## src/rtl/crypto_pkg.sv

```systemverilog
// Shared definitions for the block-cipher round controller and its round counter.
package crypto_pkg;

    localparam int DATA_W   = 128;
    localparam int CNT_LAST = 17;
    localparam int RK_LAST  = 16;
    localparam int WD_LIMIT = 24;

    typedef enum logic [1:0] {
        S_IDLE = 2'd0,
        S_RUN  = 2'd1,
        S_DONE = 2'd2
    } state_t;

endpackage

```

## src/rtl/round_ctrl.sv

```systemverilog
// Round controller: accepts a block, runs the external round counter through one
// full pass, captures the datapath result and holds it until taken downstream.
module round_ctrl
    import crypto_pkg::*;
(
    input  logic              clk,
    input  logic              rst_n,
    input  logic              in_valid,
    output logic              in_ready,
    input  logic [DATA_W-1:0] in_data,
    input  logic              in_dec,
    output logic              start,
    input  logic [4:0]        cnt,
    input  logic              cnt_end,
    output logic              load,
    output logic [DATA_W-1:0] blk_q,
    output logic              round_en,
    output logic [4:0]        rk_idx,
    input  logic [DATA_W-1:0] core_data,
    output logic              out_valid,
    input  logic              out_ready,
    output logic [DATA_W-1:0] out_data,
    output logic              err
);

    state_t     state;
    logic       dec_q;
    logic [4:0] wd;
    logic       accept;

    assign in_ready = (state == S_IDLE) | ((state == S_DONE) & out_ready);
    assign accept   = in_valid & in_ready;

    // Rounds run only while the counter has not yet reached its last value.
    assign round_en = start & ~cnt_end;
    assign rk_idx   = !round_en ? 5'd0
                    : (dec_q ? (5'(RK_LAST) - cnt) : cnt);

    // NOTE: state is updated with non-blocking assignments only, so every branch
    // below reads the pre-edge values of state, wd and out_valid.
    always_ff @(posedge clk or negedge rst_n) begin
        if (!rst_n) begin
            state     <= S_IDLE;
            start     <= 1'b0;
            load      <= 1'b0;
            out_valid <= 1'b0;
            err       <= 1'b0;
            dec_q     <= 1'b0;
            wd        <= 5'd0;
            // NOTE: the wide data registers are reset too, so nothing stale from an
            // aborted run is ever visible on blk_q or out_data.
            blk_q     <= '0;
            out_data  <= '0;
        end else begin
            load <= 1'b0;
            if (state == S_DONE && out_ready) begin
                out_valid <= 1'b0;
            end

            if (accept) begin
                blk_q <= in_data;
                dec_q <= in_dec;
                load  <= 1'b1;
                start <= 1'b1;
                wd    <= 5'd0;
                state <= S_RUN;
            end else begin
                unique case (state)
                    S_IDLE: ;
                    S_RUN: begin
                        if (cnt_end) begin
                            out_data  <= core_data;
                            out_valid <= 1'b1;
                            start     <= 1'b0;
                            state     <= S_DONE;
                        end else if (wd == 5'(WD_LIMIT - 1)) begin
                            // Counter never finished: abandon the run, keep err sticky.
                            err   <= 1'b1;
                            start <= 1'b0;
                            wd    <= 5'd0;
                            state <= S_IDLE;
                        end else begin
                            wd <= wd + 5'd1;
                        end
                    end
                    S_DONE: begin
                        if (out_ready) begin
                            state <= S_IDLE;
                        end
                    end
                    default: state <= S_IDLE;
                endcase
            end
        end
    end

endmodule

```

## config.mk

```make
export PLATFORM = ihp-sg13g2
export DESIGN_NAME = round_ctrl
export DESIGN_NICKNAME = d
export VERILOG_FILES = /design/src/rtl/crypto_pkg.sv /design/src/rtl/round_ctrl.sv
export SDC_FILE = /design/constraint.sdc
export NUM_CORES = 1
export LEC_CHECK = 0
export BUFFER_PORTS_ARGS = -buffer_cell sg13g2_buf_4
export CAP_MARGIN = 10
export CORE_MARGIN = 24
export CORE_UTILIZATION = 35
export DETAILED_ROUTE_END_ITERATION = 16
export PLACE_DENSITY = 0.74
export SETUP_SLACK_MARGIN = 0.4
export SYNTH_ARGS = -nofsm -noshare
export SYNTH_HDL_FRONTEND = slang
export SYNTH_SLANG_ARGS = --single-unit
```

## constraint.sdc

```tcl
create_clock -name clk -period 2.1 [get_ports clk]
set_input_delay 0.21 -clock clk [delete_from_list [all_inputs] [get_ports clk]]
set_output_delay 0.21 -clock clk [all_outputs]
set_load 0.02 [all_outputs]
```

# After elaboration in Yosys (flattened, before gate mapping)
# Cells that the tools add are included.
word_totals:
  register_bits: 268
  word_cells: 53
  output_inout_bits: 267
op_classes:
  n_mux: 20
  n_reduce_logical: 9
  bitwise_logic: 6
  addsub: 2
  n_eq_ne: 7
ops:
  columns: ["op", "count"]
  rows:
  - ["two-way mux 5 bit", 6]
  - ["two-way mux 1 bit", 9]
  - ["two-way mux 2 bit", 4]
  - ["one-hot mux 2 bit (3 select lines)", 1]
  - ["AND reduction 3 bit", 2]
  - ["adder 5 x 1 -> 5 bit, second input constant", 1]
  - ["equality test 5 bit, second input constant", 1]
  - ["subtractor 5 bit, first input constant", 1]
  - ["!= test 4 bit, second input constant", 1]
  - ["AND reduction 2 bit", 2]
  - ["AND reduction 4 bit", 1]
  - ["AND 1 bit", 3]
  - ["!= test 3 bit, second input constant", 1]
  - ["nonzero test 3 bit", 1]
  - ["equality test 2 x 1 -> 1 bit, second input constant", 1]
  - ["equality test 2 bit, second input constant", 1]
  - ["zero test 2 bit", 1]
  - ["!= test 2 x 1 -> 1 bit, second input constant", 1]
  - ["!= test 2 bit, second input constant", 1]
  - ["NOT 1 bit", 2]
  - ["nonzero test 2 bit", 1]
  - ["logical AND 1 bit", 1]
  - ["OR 1 bit", 1]

# Longest topological paths before layout
# Gate-level depths: netlist (run 1).
logic_depth:
  word_depth: 6
  ltp_mapped: 7

# Worst setup path before layout (run 1)
# Ideal clock, no wire load.
synth_timing:
  path_type: "input -> output"
  from: "input port cnt_end"
  to: "output port rk_idx[4]"
  arrival_ns: 0.787
  cell_stages: 5
  path_buffers: 1
  path_slack_ns: 1.103
  cell_sequence: "buf_8 -> nand2b_1 -> inv_1 -> and2_1 -> mux2_1"
synth_between:
  elab_chain_cells: 3
synth_lines:
  columns: ["item", "line_no", "rtl"]
  rows:
  - ["from (decl)", "round_ctrl.sv:14", "input logic cnt_end,"]
  - ["NOT 1 bit (no line)", null, null]
  - ["AND 1 bit", "round_ctrl.sv:35", "assign round_en = start & ~cnt_end;"]
  - ["via round_en", "round_ctrl.sv:17", "output logic round_en,"]
  - ["two-way mux 5 bit", "round_ctrl.sv:36", "assign rk_idx = !round_en ? 5'd0"]
  - ["to (decl)", "round_ctrl.sv:18", "output logic [4:0] rk_idx,"]
# The timed path passes the listed nets, and every way through them passes these cells.

# Worst setup path in the final report (run 1)
layout_timing:
  from: "register state[0]"
  to: "register out_data[66]"
layout_between:
  elab_chain_cells: 6
  elab_cells_between_ends: 8
  cone_classes: "eq/ne (2); bitwise (4); reduce/logical (2)"
layout_lines:
  columns: ["item", "line_no", "rtl"]
  rows:
  - ["from (decl)", "round_ctrl.sv:26", "state_t state;"]
  - ["from (signal assigned)", "round_ctrl.sv:43", "state <= S_IDLE;"]
  - ["from (signal assigned)", "round_ctrl.sv:66", "state <= S_RUN;"]
  - ["from (signal assigned)", "round_ctrl.sv:75", "state <= S_DONE;"]
  - ["equality test 2 bit", "round_ctrl.sv:31", "assign in_ready = (state == S_IDLE) | ((state == S_DONE) & out_ready);"]
  - ["AND 1 bit", "round_ctrl.sv:31", null]
  - ["OR 1 bit", "round_ctrl.sv:31", null]
  - ["AND 1 bit", "round_ctrl.sv:32", "assign accept = in_valid & in_ready;"]
  - ["NOT 1 bit (no line)", null, null]
  - ["AND reduction 3 bit (no line) (*)", null, null]
  - ["to (signal assigned)", "round_ctrl.sv:72", "out_data <= core_data;"]
  - ["to (decl)", "round_ctrl.sv:22", "output logic [DATA_W-1:0] out_data,"]
# Mark *: on every way between the ends. The rest lies on a longest branch, timed or not.
# A chain may end at the register's enable or synchronous reset.

==> metrics.md, run 1 <==
| Metric | Value |
|---|---|
| Share of cells above drive strength 1 | between 40% and 50% |
| Post-CTS Setup Bufs | 0 |
| Antenna-violating nets left | 0 |
| Crit path required time | between 2 and 2.5 ns |
| Mapped Area | 19,200 um^2 |
| Clock skew | between 0.005 and 0.006 ns |
| Dpl hpwl | 44,200 um |
| Max-slew violations | 0 |
| Worst Setup End Kind | flop |
| Drt pass-1 iters | 4 |
| Largest net degree at the start of global routing | 9 |
| P per Cell Area | 794 nW/um^2 |
| Gpl congestion | 0.634 |
| Worst Hold Depth | 2 |
| XOR/XNOR Fraction of Synth Area | 0.151% |
| Diodes inserted | 0 |
| First-pass GRT wire length | 72,300 um |
| Tmin final | 1.36 ns |
| Post-route DRC | 0 |
| R2R Setup Slk | 0.74 ns |
| Netlist cell types | 25 |
| Initial DRC Count | 297 |
| Period utilization | 64.8% |
| HP Class | primary input to flop |
| Crit Path Class | flop to flop |
| Main combinational cell family by area after synthesis | multiplexers |
| Crit Reg-Reg Startpoint | state[0] |
| Worst vdd ir | between 0.01 and 0.015 V |
| Final worst slack | 0.739 ns |
| Total power | 23.0 mW |
| Sequential share of the synthesized area | 68.4% |
| Worst EP arrival | 1.55 ns |
| Std cell rows | 61 |
| Die Y-Extent | 282 um |
| Clock latency on the worst-skew pair | 0.30 ns |
| Via density | 5.65 |
| Vias in the first global route | approximately 8,200 |
| Vias | between 7,000 and 8,000 |
| Ports | 534 |
| CTS tree | done |
| Leakage | 1870 nW |
| R2r endpoint | out_data[66] |
| RSZ-0062 raised after global routing | no |
| Avg Inst Size Synth | 30.9 um^2 |
| Reg2Reg Depth | 4 |
| Core Region | 53,900 um^2 |
| Post-synthesis mux area share | 24.7% |
| WHS Endpoint | state[1] |
| Gr ovfl total | 0 |
| Pins over their fanout limit | 0 |
| Hold-fix buffers, CTS | 0 |
| Die area | around 80,000 um^2 |
| Final Setup Violations | 0 |
| Fmax | 0.735 GHz |
| H-tree level count | 3 |
| Area grow syn2layout | 50.7% |
| Commonest non-fill, non-tap cell in the layout | buf_4 |
| Antenna violations before repair | 0 |
| Initial Util | 35.6% |
| Simple-gate portion of the synthesized area | 1.69% |
| # port buffers | 533 |
| Cts bufs inserted | 43 |
| Placed inst area | 26,900 um^2 |
| # fillers | 2,709 |
| Max cap viols | 0 |
| Tap cells | 0 |
| Crit-path max FO | 8 |
| Hold Crit Start | out_ready |
| Final TNS setup | 0 ns |
| Root Driver | buf_8 |
| Post-Syn Instances | 622 |
| Final wirelength | 52,200 um |
| Post-synthesis compound-gate area fraction | less than 1% |
| Drt wl/cell | 41.1 um |
| FF+latch count, synth | between 200 and 300 |
| Synth warn | 1 |
| CTS max path bufs | 3 |
| Nets | 1,533 |
| Gr usage total | 8.30% |
| Slew @ Worst Pin | 0.397 ns |
| Critical Path Source Type | flop |
| Final Hold Fails | 0 |
| CTS resizes | 0 |
| Status | complete, no violations |
| Worst rel slew slack | between 80% and 90% |
| Worst slack, placed | 0.622 ns |
| Syn_nets | between 800 and 900 |
| Final cell utilization of the core | 53.7% |
| Most frequent cells in the layout | buf_4, dfrbpq_1, mux2_1 |
| Reg clk slew, reported paths | ~0.03 ns |
| CTS Sinks | about 270 |
| Die W | approximately 280 um |
| Final instance area | 28,900 um^2 |
## where the power goes
part	switching, mW	internal (mW)	total [mW]
registers	0.931	10.2	11.1
clock network	1.51	3.07	4.59
logic	3.20	4.03	7.24
## worst max path at each step
stage	from	endpoint	slack, ns	depth (start not counted)
2_1_floorplan	cnt_end	rk_idx[4]	1.10	5
3_3_place_gp	cnt_end	out_data[11]	0.64	5
3_5_place_dp	cnt_end	out_data[66]	0.62	5
4_1_cts	state[0]	out_data[66]	0.63	4
5_1_grt	state[0]	out_data[60]	0.54	4
6_report	state[0]	out_data[66]	0.74	4
## worst max-delay path, stage by stage, from the launching register on
cell      delay (ns)
dfrbpq_1        0.24
nand3b_1        0.37
buf_1           0.27
buf_2           0.20
mux2_1          0.16
## layer usage
metal | wire [um] | up-vias | track usage [%]
Metal5 | 0 | - | 0
Metal2 | 27200 | 3411 | 19.6
Metal1 | - | 3715 | -
Metal4 | 431 | 0 | 0.0480
Metal3 | 24600 | 59 | 14.1
## stage by stage
| step | hold slack, ns | cells |
|---|---|---|
| after CTS | 0.0614 | 1271 |
| after global routing | 0.0486 | 1271 |
| final | 0.0880 | 1271 |
| after floorplan | 0.291 | 622 |
| after detailed placement | 0.310 | 1221 |
| after global placement | 0.300 | 1221 |
## layout make-up
cell class,count,area [um^2],area share (%)
clock buffers,49,2030,7.01
inverters,7,39.9,0.138
multi-input cells,314,5240,18.1
clock inverters,1,10.9,0.0376
repair buffers,632,8470,29.3
flip-flops and latches,268,13100,45.4
## Yosys cell counts, drive strengths merged
master	n	area share [%]
buf	33	4.1
nand2b	6	0.31
nand2	4	0.17
or2	3	0.14
or3	3	0.20
inv	7	0.21
o21ai	9	0.43
nand3b	2	0.13
mux2	261	25
nand3	1	0.047
nor2	5	0.19
nor2b	2	0.11
nor3	5	0.24
xor2	2	0.15
and2	2	0.095
nor4	1	0.057
dfrbpq	268	68
a21oi	8	0.38
## state kept, by name, indices dropped and copies added (netlist names)
register   cells
blk_q        128
out_data     128
wd             5
state          2
dec_q          1
err            1
load           1
out_valid      1
start          1
## cell families after synthesis
group,after synthesis
DFF,268
and+or+nand+nor,34
xor gates and xnor gates,2
AOI/OAI and AO/OA,17
muxes,261
buffers and inverters,40
Note: power is estimated with default switching activity, not from simulation.
==> inputs of run 2 (changes only) <==
==> constraint.sdc (replaced) <==
create_clock -name clk -period 1.4 [get_ports clk]
set_input_delay 0.14 -clock clk [delete_from_list [all_inputs] [get_ports clk]]
set_output_delay 0.14 -clock clk [all_outputs]
set_load 0.02 [all_outputs]
==> run 2 against run 1 <==
  * Critical path depth stayed put
  * Sequential power is 51% higher
  * Die area unchanged
  * Register-to-register slack worse by 0.31 ns
  * Hold slack worse by 0.052 ns
  * Sequential share of layout area decreased by 5.5 points
  * Cell count grew 17%
  * Critical path type is now flop to output pin
  * Highest routed layer unchanged
==> metrics.md, run 2 (same netlist as run 1, synthesis figures left out) <==
| Metric | Value |
|---|---|
| CTS Sinks | 268 (unchanged) |
| Crit-path max FO | 5 (-3) |
| HP Class | primary input to flop |
| First-pass GRT wire length | 74,000 um (+2.3%) |
| Std cell rows | 61 (unchanged) |
| RSZ-0062 raised after global routing | yes |
| Ports | 534 (unchanged) |
| Worst EP arrival | 0.97 ns (-0.58 ns) |
| Leakage | 1740 nW (-7.0%) |
| Crit path required time | 1.26 ns (-1.02 ns) |
| Nets | 1,746 (+14%) |
| Final Setup Violations | 0 (unchanged) |
| Largest net degree at the start of global routing | 9 (unchanged) |
| Final Hold Fails | 0 (unchanged) |
| Placed inst area | 27,200 um^2 (+1.0%) |
| Drt wl/cell | 40.2 um (-2.2%) |
| CP bufs+invs | 2 (unchanged) |
| Antenna-violating nets left | 0 (unchanged) |
| Hold Crit Start | core_data[107] |
| Post-route DRC | 0 (unchanged) |
| Tap cells | 0 (unchanged) |
| Die area | 79,600 um^2 (unchanged) |
| Crit Path Class | flop to output pin |
| Critical Path Source Type | flop |
| Max-slew violations | 0 (unchanged) |
| Slew @ Worst Pin | 0.255 ns (-0.142 ns) |
| Crit Reg-Reg Startpoint | state[1] |
| Tmin final | roughly 1.1 ns |
| Reg clk slew, reported paths | 0.03 ns (about the same) |
| Pins over their fanout limit | 0 (unchanged) |
| Antenna violations before repair | 0 (unchanged) |
| Via density | 5.59 (-1.1%) |
| Gr usage total | 8.44% (+0.15 points) |
| Top Registers | blk_q x128, out_data x128, wd x5 |
| Worst Setup End Kind | output pin |
| Vias in the first global route | 8,451 (+3.1%) |
| Cts bufs inserted | 43 (unchanged) |
| Most frequent cells in the layout | buf_4, dfrbpq_1, mux2_1 |
| Critical path, cell by cell | inv_2 > nor3_2 > mux2_1 > buf_8 |
| Share of cells above drive strength 1 | 44.5% (-2.4 points) |
| Dpl hpwl | 44,100 um (-0.10%) |
| Worst slack, placed | 0.146 ns (-0.476 ns) |
| Status | complete, no violations |
| Drt pass-1 iters | 4 (unchanged) |
| Vias | 8,293 (+15%) |
| Fmax | 0.904 GHz |
| H-tree level count | 3 (unchanged) |
| Worst rel slew slack | 89.8% (+5.7 points) |
| Final cell utilization of the core | 61.0% (+7.4 points) |
| Final wirelength | 59,700 um (+14%) |
| Diodes inserted | 0 (unchanged) |
| CTS tree | done |
| Core Region | 53,900 um^2 (unchanged) |
| Final instance area | 32,900 um^2 (+14%) |
| Die W | 282 um (unchanged) |
| Clock latency on the worst-skew pair | 0.30 ns (about the same) |
| Worst Hold Depth | 2 (unchanged) |
| # port buffers | 533 (unchanged) |
| Gpl congestion | 0.625 (-1.4%) |
| Worst path slowest cell | dfrbpq_2 |
| R2r endpoint | out_data[31] |
| Initial DRC Count | 367 (+24%) |
| CP delay by family, top | flip-flops |
| Period utilization | 79.0% |
| Final TNS setup | 0 ns (unchanged) |
| Max cap viols | 0 (unchanged) |
| Commonest non-fill, non-tap cell in the layout | buf_4 |
| Clock skew | 0.00976 ns (+0.00385 ns) |
| Reg2Reg Depth | 6 (+2) |
| P per Cell Area | 1090 nW/um^2 (+37%) |
| R2R Setup Slk | 0.43 ns (-0.31 ns) |
| Area grow syn2layout | 71.4% |
| Die Y-Extent | 282 um (unchanged) |
| Gr ovfl total | 0 (unchanged) |
| Max stage delay on crit path | 0.21 ns (-0.16 ns) |
| Final worst slack | 0.294 ns (-0.444 ns) |
| CTS max path bufs | 3 (unchanged) |
| WHS Endpoint | out_data[107] |
| Worst vdd ir | 0.00749 V (-37%) |
| Initial Util | 35.6% (unchanged) |
| Root Driver | buf_8 |
==> run 2: cell types whose count changed in the layout (fill, tap and decap cells not counted), moves of 10 or more <==
cell and delta:
buf_4 +10, buf_8 +18, buf_16 +11, buf_2 +12
dlygate4sd3_1 +174, buf_1 -12
==> run 2: worst max path at each step <==
stage | from | end | slack, ns | depth (start not counted)
floorplan | state[0] | blk_q[0] | 0.50 | 7
global placement | state[0] | out_data[58] | 0.16 | 5
detailed placement | state[0] | out_data[60] | 0.15 | 5
CTS | start | rk_idx[4] | 0.31 | 5
global route | dec_q | rk_idx[4] | 0.22 | 4
finish | dec_q | rk_idx[4] | 0.29 | 4
==> run 2: routing by layer <==
layer	wire (um)	track usage, %	up-vias
Metal1	-	-	4152
Metal5	0	0	-
Metal2	33400	20.4	4031
Metal3	25400	14.0	110
Metal4	836	0	0
==> run 2: stage by stage <==
stage	total power, mW	hold slack (ns)	instances
3_3_place_gp	27.7	0.303	1235
6_report	35.8	0.0362	1484
3_5_place_dp	27.9	0.306	1235
5_1_grt	37.0	-0.00378	1484
4_1_cts	35.2	0.000337	1340
2_1_floorplan	21.8	0.221	622
==> run 2: cell type report <==
cell class / count / area (um^2)
clock buffer: 49 / 2030
clock inverter: 1 / 10.9
fill: 2324 / 21000
inverter: 7 / 43.5
multi-input combinational: 314 / 5280
sequential: 268 / 13100
timing repair buffer: 845 / 12400
==> run 2: report_power, final <==
part           internal [mW]  switching, mW
clock network           4.61           2.30
logic                   6.86           5.22
registers               15.3           1.51
==> run 2: worst register-to-register path, delay by kind of cell, from the launching register on <==
family | cells | stage delay (ns)
and+or+nand+nor | 1 | 0.13
DFF | 1 | 0.19
muxes | 1 | 0.14
buffers and inverters | 4 | 0.37
==> run 2: repair_timing <==
item,CTS,global route
setup buffers,15,10
pin swaps,3,2
hold buffers,40,134
gates resized for setup,45,42
endpoints found under the setup margin,259,196
endpoints found under the hold margin,40,134
==> inputs of run 3 (changes only) <==
==> constraint.sdc (replaced) <==
create_clock -name clk -period 1.07 [get_ports clk]
set_input_delay 0.107 -clock clk [delete_from_list [all_inputs] [get_ports clk]]
set_output_delay 0.107 -clock clk [all_outputs]
set_load 0.02 [all_outputs]
==> run 3 against run 2 <==
  * The run now ends with setup timing unresolved
  * Register-to-register slack got worse by 0.38 ns
  * Clock skew fell by 0.0046 ns
  * Hold slack improved by 0.0069 ns
  * Clock power is 34% higher
  * Combinational power grew 110%
  * Utilization is 15 points higher
  * Sequential share of layout area shrank 6.6 points
  * Sequential cell count is the same
  * Die area unchanged
  * Critical path type unchanged
  * Highest routed layer unchanged
==> metrics.md, run 3 (same netlist as run 1, synthesis figures left out) <==
| Metric | Value |
|---|---|
| Status | complete, but fails checks |
| Violated checks | setup timing |
| Die Y-Extent | 282 um (unchanged) |
| H-tree level count | 3 (unchanged) |
| Cell count along the critical path | 5 (+1) |
| Crit path required time | 0.96 ns (-0.30 ns) |
| P per Cell Area | 1430 nW/um^2 (+32%) |
| Clock share of power | 15.8% (-3.5 points) |
| Via density | 5.82 (+4.2%) |
| Crit-path max FO | 3 (-2) |
| Fmax | 0.867 GHz |
| Max cap viols | 0 (unchanged) |
| Critical path, cell by cell | buf_8 > o21ai_1 > xor2_1 > nor2_2 > buf_8 |
| Commonest non-fill, non-tap cell in the layout | buf_8 |
| Vias | 10,400 (+25%) |
| Die W | 282 um (unchanged) |
| Share of cells above drive strength 1 | 54.7% (+10 points) |
| Final wirelength | 82,300 um (+38%) |
| Initial DRC Count | 565 (+54%) |
| Worst EP arrival | 1.05 ns (+0.08 ns) |
| Drt wl/cell | 46.2 um (+15%) |
| Cts bufs inserted | 43 (unchanged) |
| Worst path slowest cell | xor2_1 |
| Gr ovfl total | 0 (unchanged) |
| Antenna-violating nets left | 0 (unchanged) |
| CTS max path bufs | 3 (unchanged) |
| Clock skew | 0.00511 ns (-0.00465 ns) |
| CP delay by family, top | XOR/XNOR gates |
| Area grow syn2layout | 112% |
| Worst Setup SP | dec_q |
| CTS Sinks | 268 (unchanged) |
| Combinational share of power | 43.0% (+9.3 points) |
| Final Hold Fails | 0 (unchanged) |
| Int Power | 43.3 mW (+61%) |
| Most used cell, CP | buf_8 |
| Gpl congestion | 0.647 (+3.5%) |
| Sw Ratio | 26.0% (+0.86 points) |
| # fillers | 1,629 (-30%) |
| CTS tree | done |
| Final worst slack | -0.0833 ns (-0.378 ns) |
| R2r endpoint | blk_q[79] |
| Crit Reg-Reg Startpoint | state[0] |
| # port buffers | 533 (unchanged) |
| CP bufs+invs | 2 (unchanged) |
| Die area | 79,600 um^2 (unchanged) |
| Critical Path Source Type | flop |
| Gr usage total | 11.6% (+3.1 points) |
| Clock latency on the worst-skew pair | 0.30 ns (about the same) |
| Period utilization | 108% |
| Max-slew violations | 0 (unchanged) |
| Worst vdd ir | 0.0234 V (+210%) |
| Post-route DRC | 0 (unchanged) |
| Ports | 534 (unchanged) |
| Vias in the first global route | 10,400 (+23%) |
| Reg clk slew, reported paths | 0.03 ns (about the same) |
| Max stage delay on crit path | 0.22 ns (about the same) |
| Reg2Reg Depth | 7 (+1) |
| Net load switching power | 15.2 mW (+69%) |
| Worst Setup End Kind | output pin |
| Antenna violations before repair | 0 (unchanged) |
| Tap cells | 0 (unchanged) |
| Placed insts | 1,237 (+0.16%) |
| Most frequent cells in the layout | buf_8, buf_4, mux2_1 |
| Std cell rows | 61 (unchanged) |
| Slew @ Worst Pin | 0.284 ns (+0.0294 ns) |
| Top Registers | blk_q x128, out_data x128, wd x5 |
| Sequential Power Share | 41.1% (-5.9 points) |
| Largest net degree at the start of global routing | 9 (unchanged) |
| Root Driver | buf_8 |
| Initial Util | 35.6% (unchanged) |
| Core Region | 53,900 um^2 (unchanged) |
| Total power | 58.5 mW (+63%) |
| Nets | 2,043 (+17%) |
| Crit Path Class | flop to output pin |
| Non-filler cells, final | 1,781 (+20%) |
| RSZ-0062 raised after global routing | yes |
| Final Setup Violations | 4 (+4) |
| Tmin final | 1.15 ns |
| R2R Setup Slk | 0.05 ns (-0.38 ns) |
| Drt pass-1 iters | 4 (unchanged) |
| Pins over their fanout limit | 0 (unchanged) |
| First-pass GRT wire length | 100,000 um (+36%) |
| Dpl hpwl | 45,700 um (+3.5%) |
| Hold Crit Start | core_data[24] |
| Diodes inserted | 0 (unchanged) |
| Worst rel slew slack | 88.7% (-1.2 points) |
| Leakage | 1500 nW (-14%) |
| HP Class | primary input to flop |
| CP Capture Point | rk_idx[2] |
## run 3: worst register-to-register path: cells and delay by family, from the launching register on
| family | cells | stage delay, ns |
|---|---|---|
| flops | 1 | 0.19 |
| mux | 1 | 0.15 |
| buf+inv | 4 | 0.38 |
| simple gates | 2 | 0.17 |
## run 3: stage by stage
| stage | utilization (%) | TNS (ns) | cell area (um^2) | hold WS, ns | worst slack, ns |
|---|---|---|---|---|---|
| detailed placement | 51.3 | -0.983 | 27700 | 0.302 | -0.129 |
| floorplan | - | 0 | 19600 | 0.188 | 0.174 |
| CTS | 71.0 | 0 | 38300 | 0.000343 | 0.00768 |
| global route | 75.7 | -0.553 | 40800 | -0.00300 | -0.160 |
| finish | 75.7 | -0.197 | 40800 | 0.0431 | -0.0833 |
| global placement | 51.3 | 0 | 27700 | 0.302 | 0.0615 |
## run 3: power groups by stage
stage               Sequential (mW)  Combinational [mW]  Clock, mW
finish                         24.1                25.2       9.26
global route                   24.3                26.1       9.66
CTS                            22.9                20.9       9.14
detailed placement             22.0                15.0          0
global placement               21.9                14.8          0
floorplan                      24.2                4.68          0
## run 3: final cells by class
class / instances / area (um^2) / area share (%)
Multi-Input combinational cell: 314 / 5330 / 13.1
Sequential cell: 268 / 13600 / 33.3
Clock buffer: 49 / 2030 / 4.97
Timing Repair Buffer: 1142 / 19800 / 48.5
Clock inverter: 1 / 10.9 / 0.0267
Inverter: 7 / 54.4 / 0.133
## run 3: timing repair
item	4_1_cts	5_1_grt
pin swaps	12	5
gates resized for setup	480	235
hold endpoints to repair	255	2
setup buffers	108	129
hold buffers	255	2
setup endpoints to repair	541	534
## run 3: metal layers
metal / global-route usage (%) / vias up / wire length (um)
Metal5: 0 / - / 0
Metal4: 0.416 / 0 / 2800
Metal3: 18.0 / 302 / 34100
Metal2: 29.0 / 5327 / 45400
Metal1: - / 4742 / -
## run 3: worst min path at each step
stage                        end  slack [ns]  cells past startpoint
global route        out_data[24]      -0.003                      2
global placement           start        0.30                      2
floorplan               state[1]        0.19                      1
CTS                    blk_q[33]      0.0003                      2
detailed placement  out_data[51]        0.30                      2
finish              out_data[24]        0.04                      2
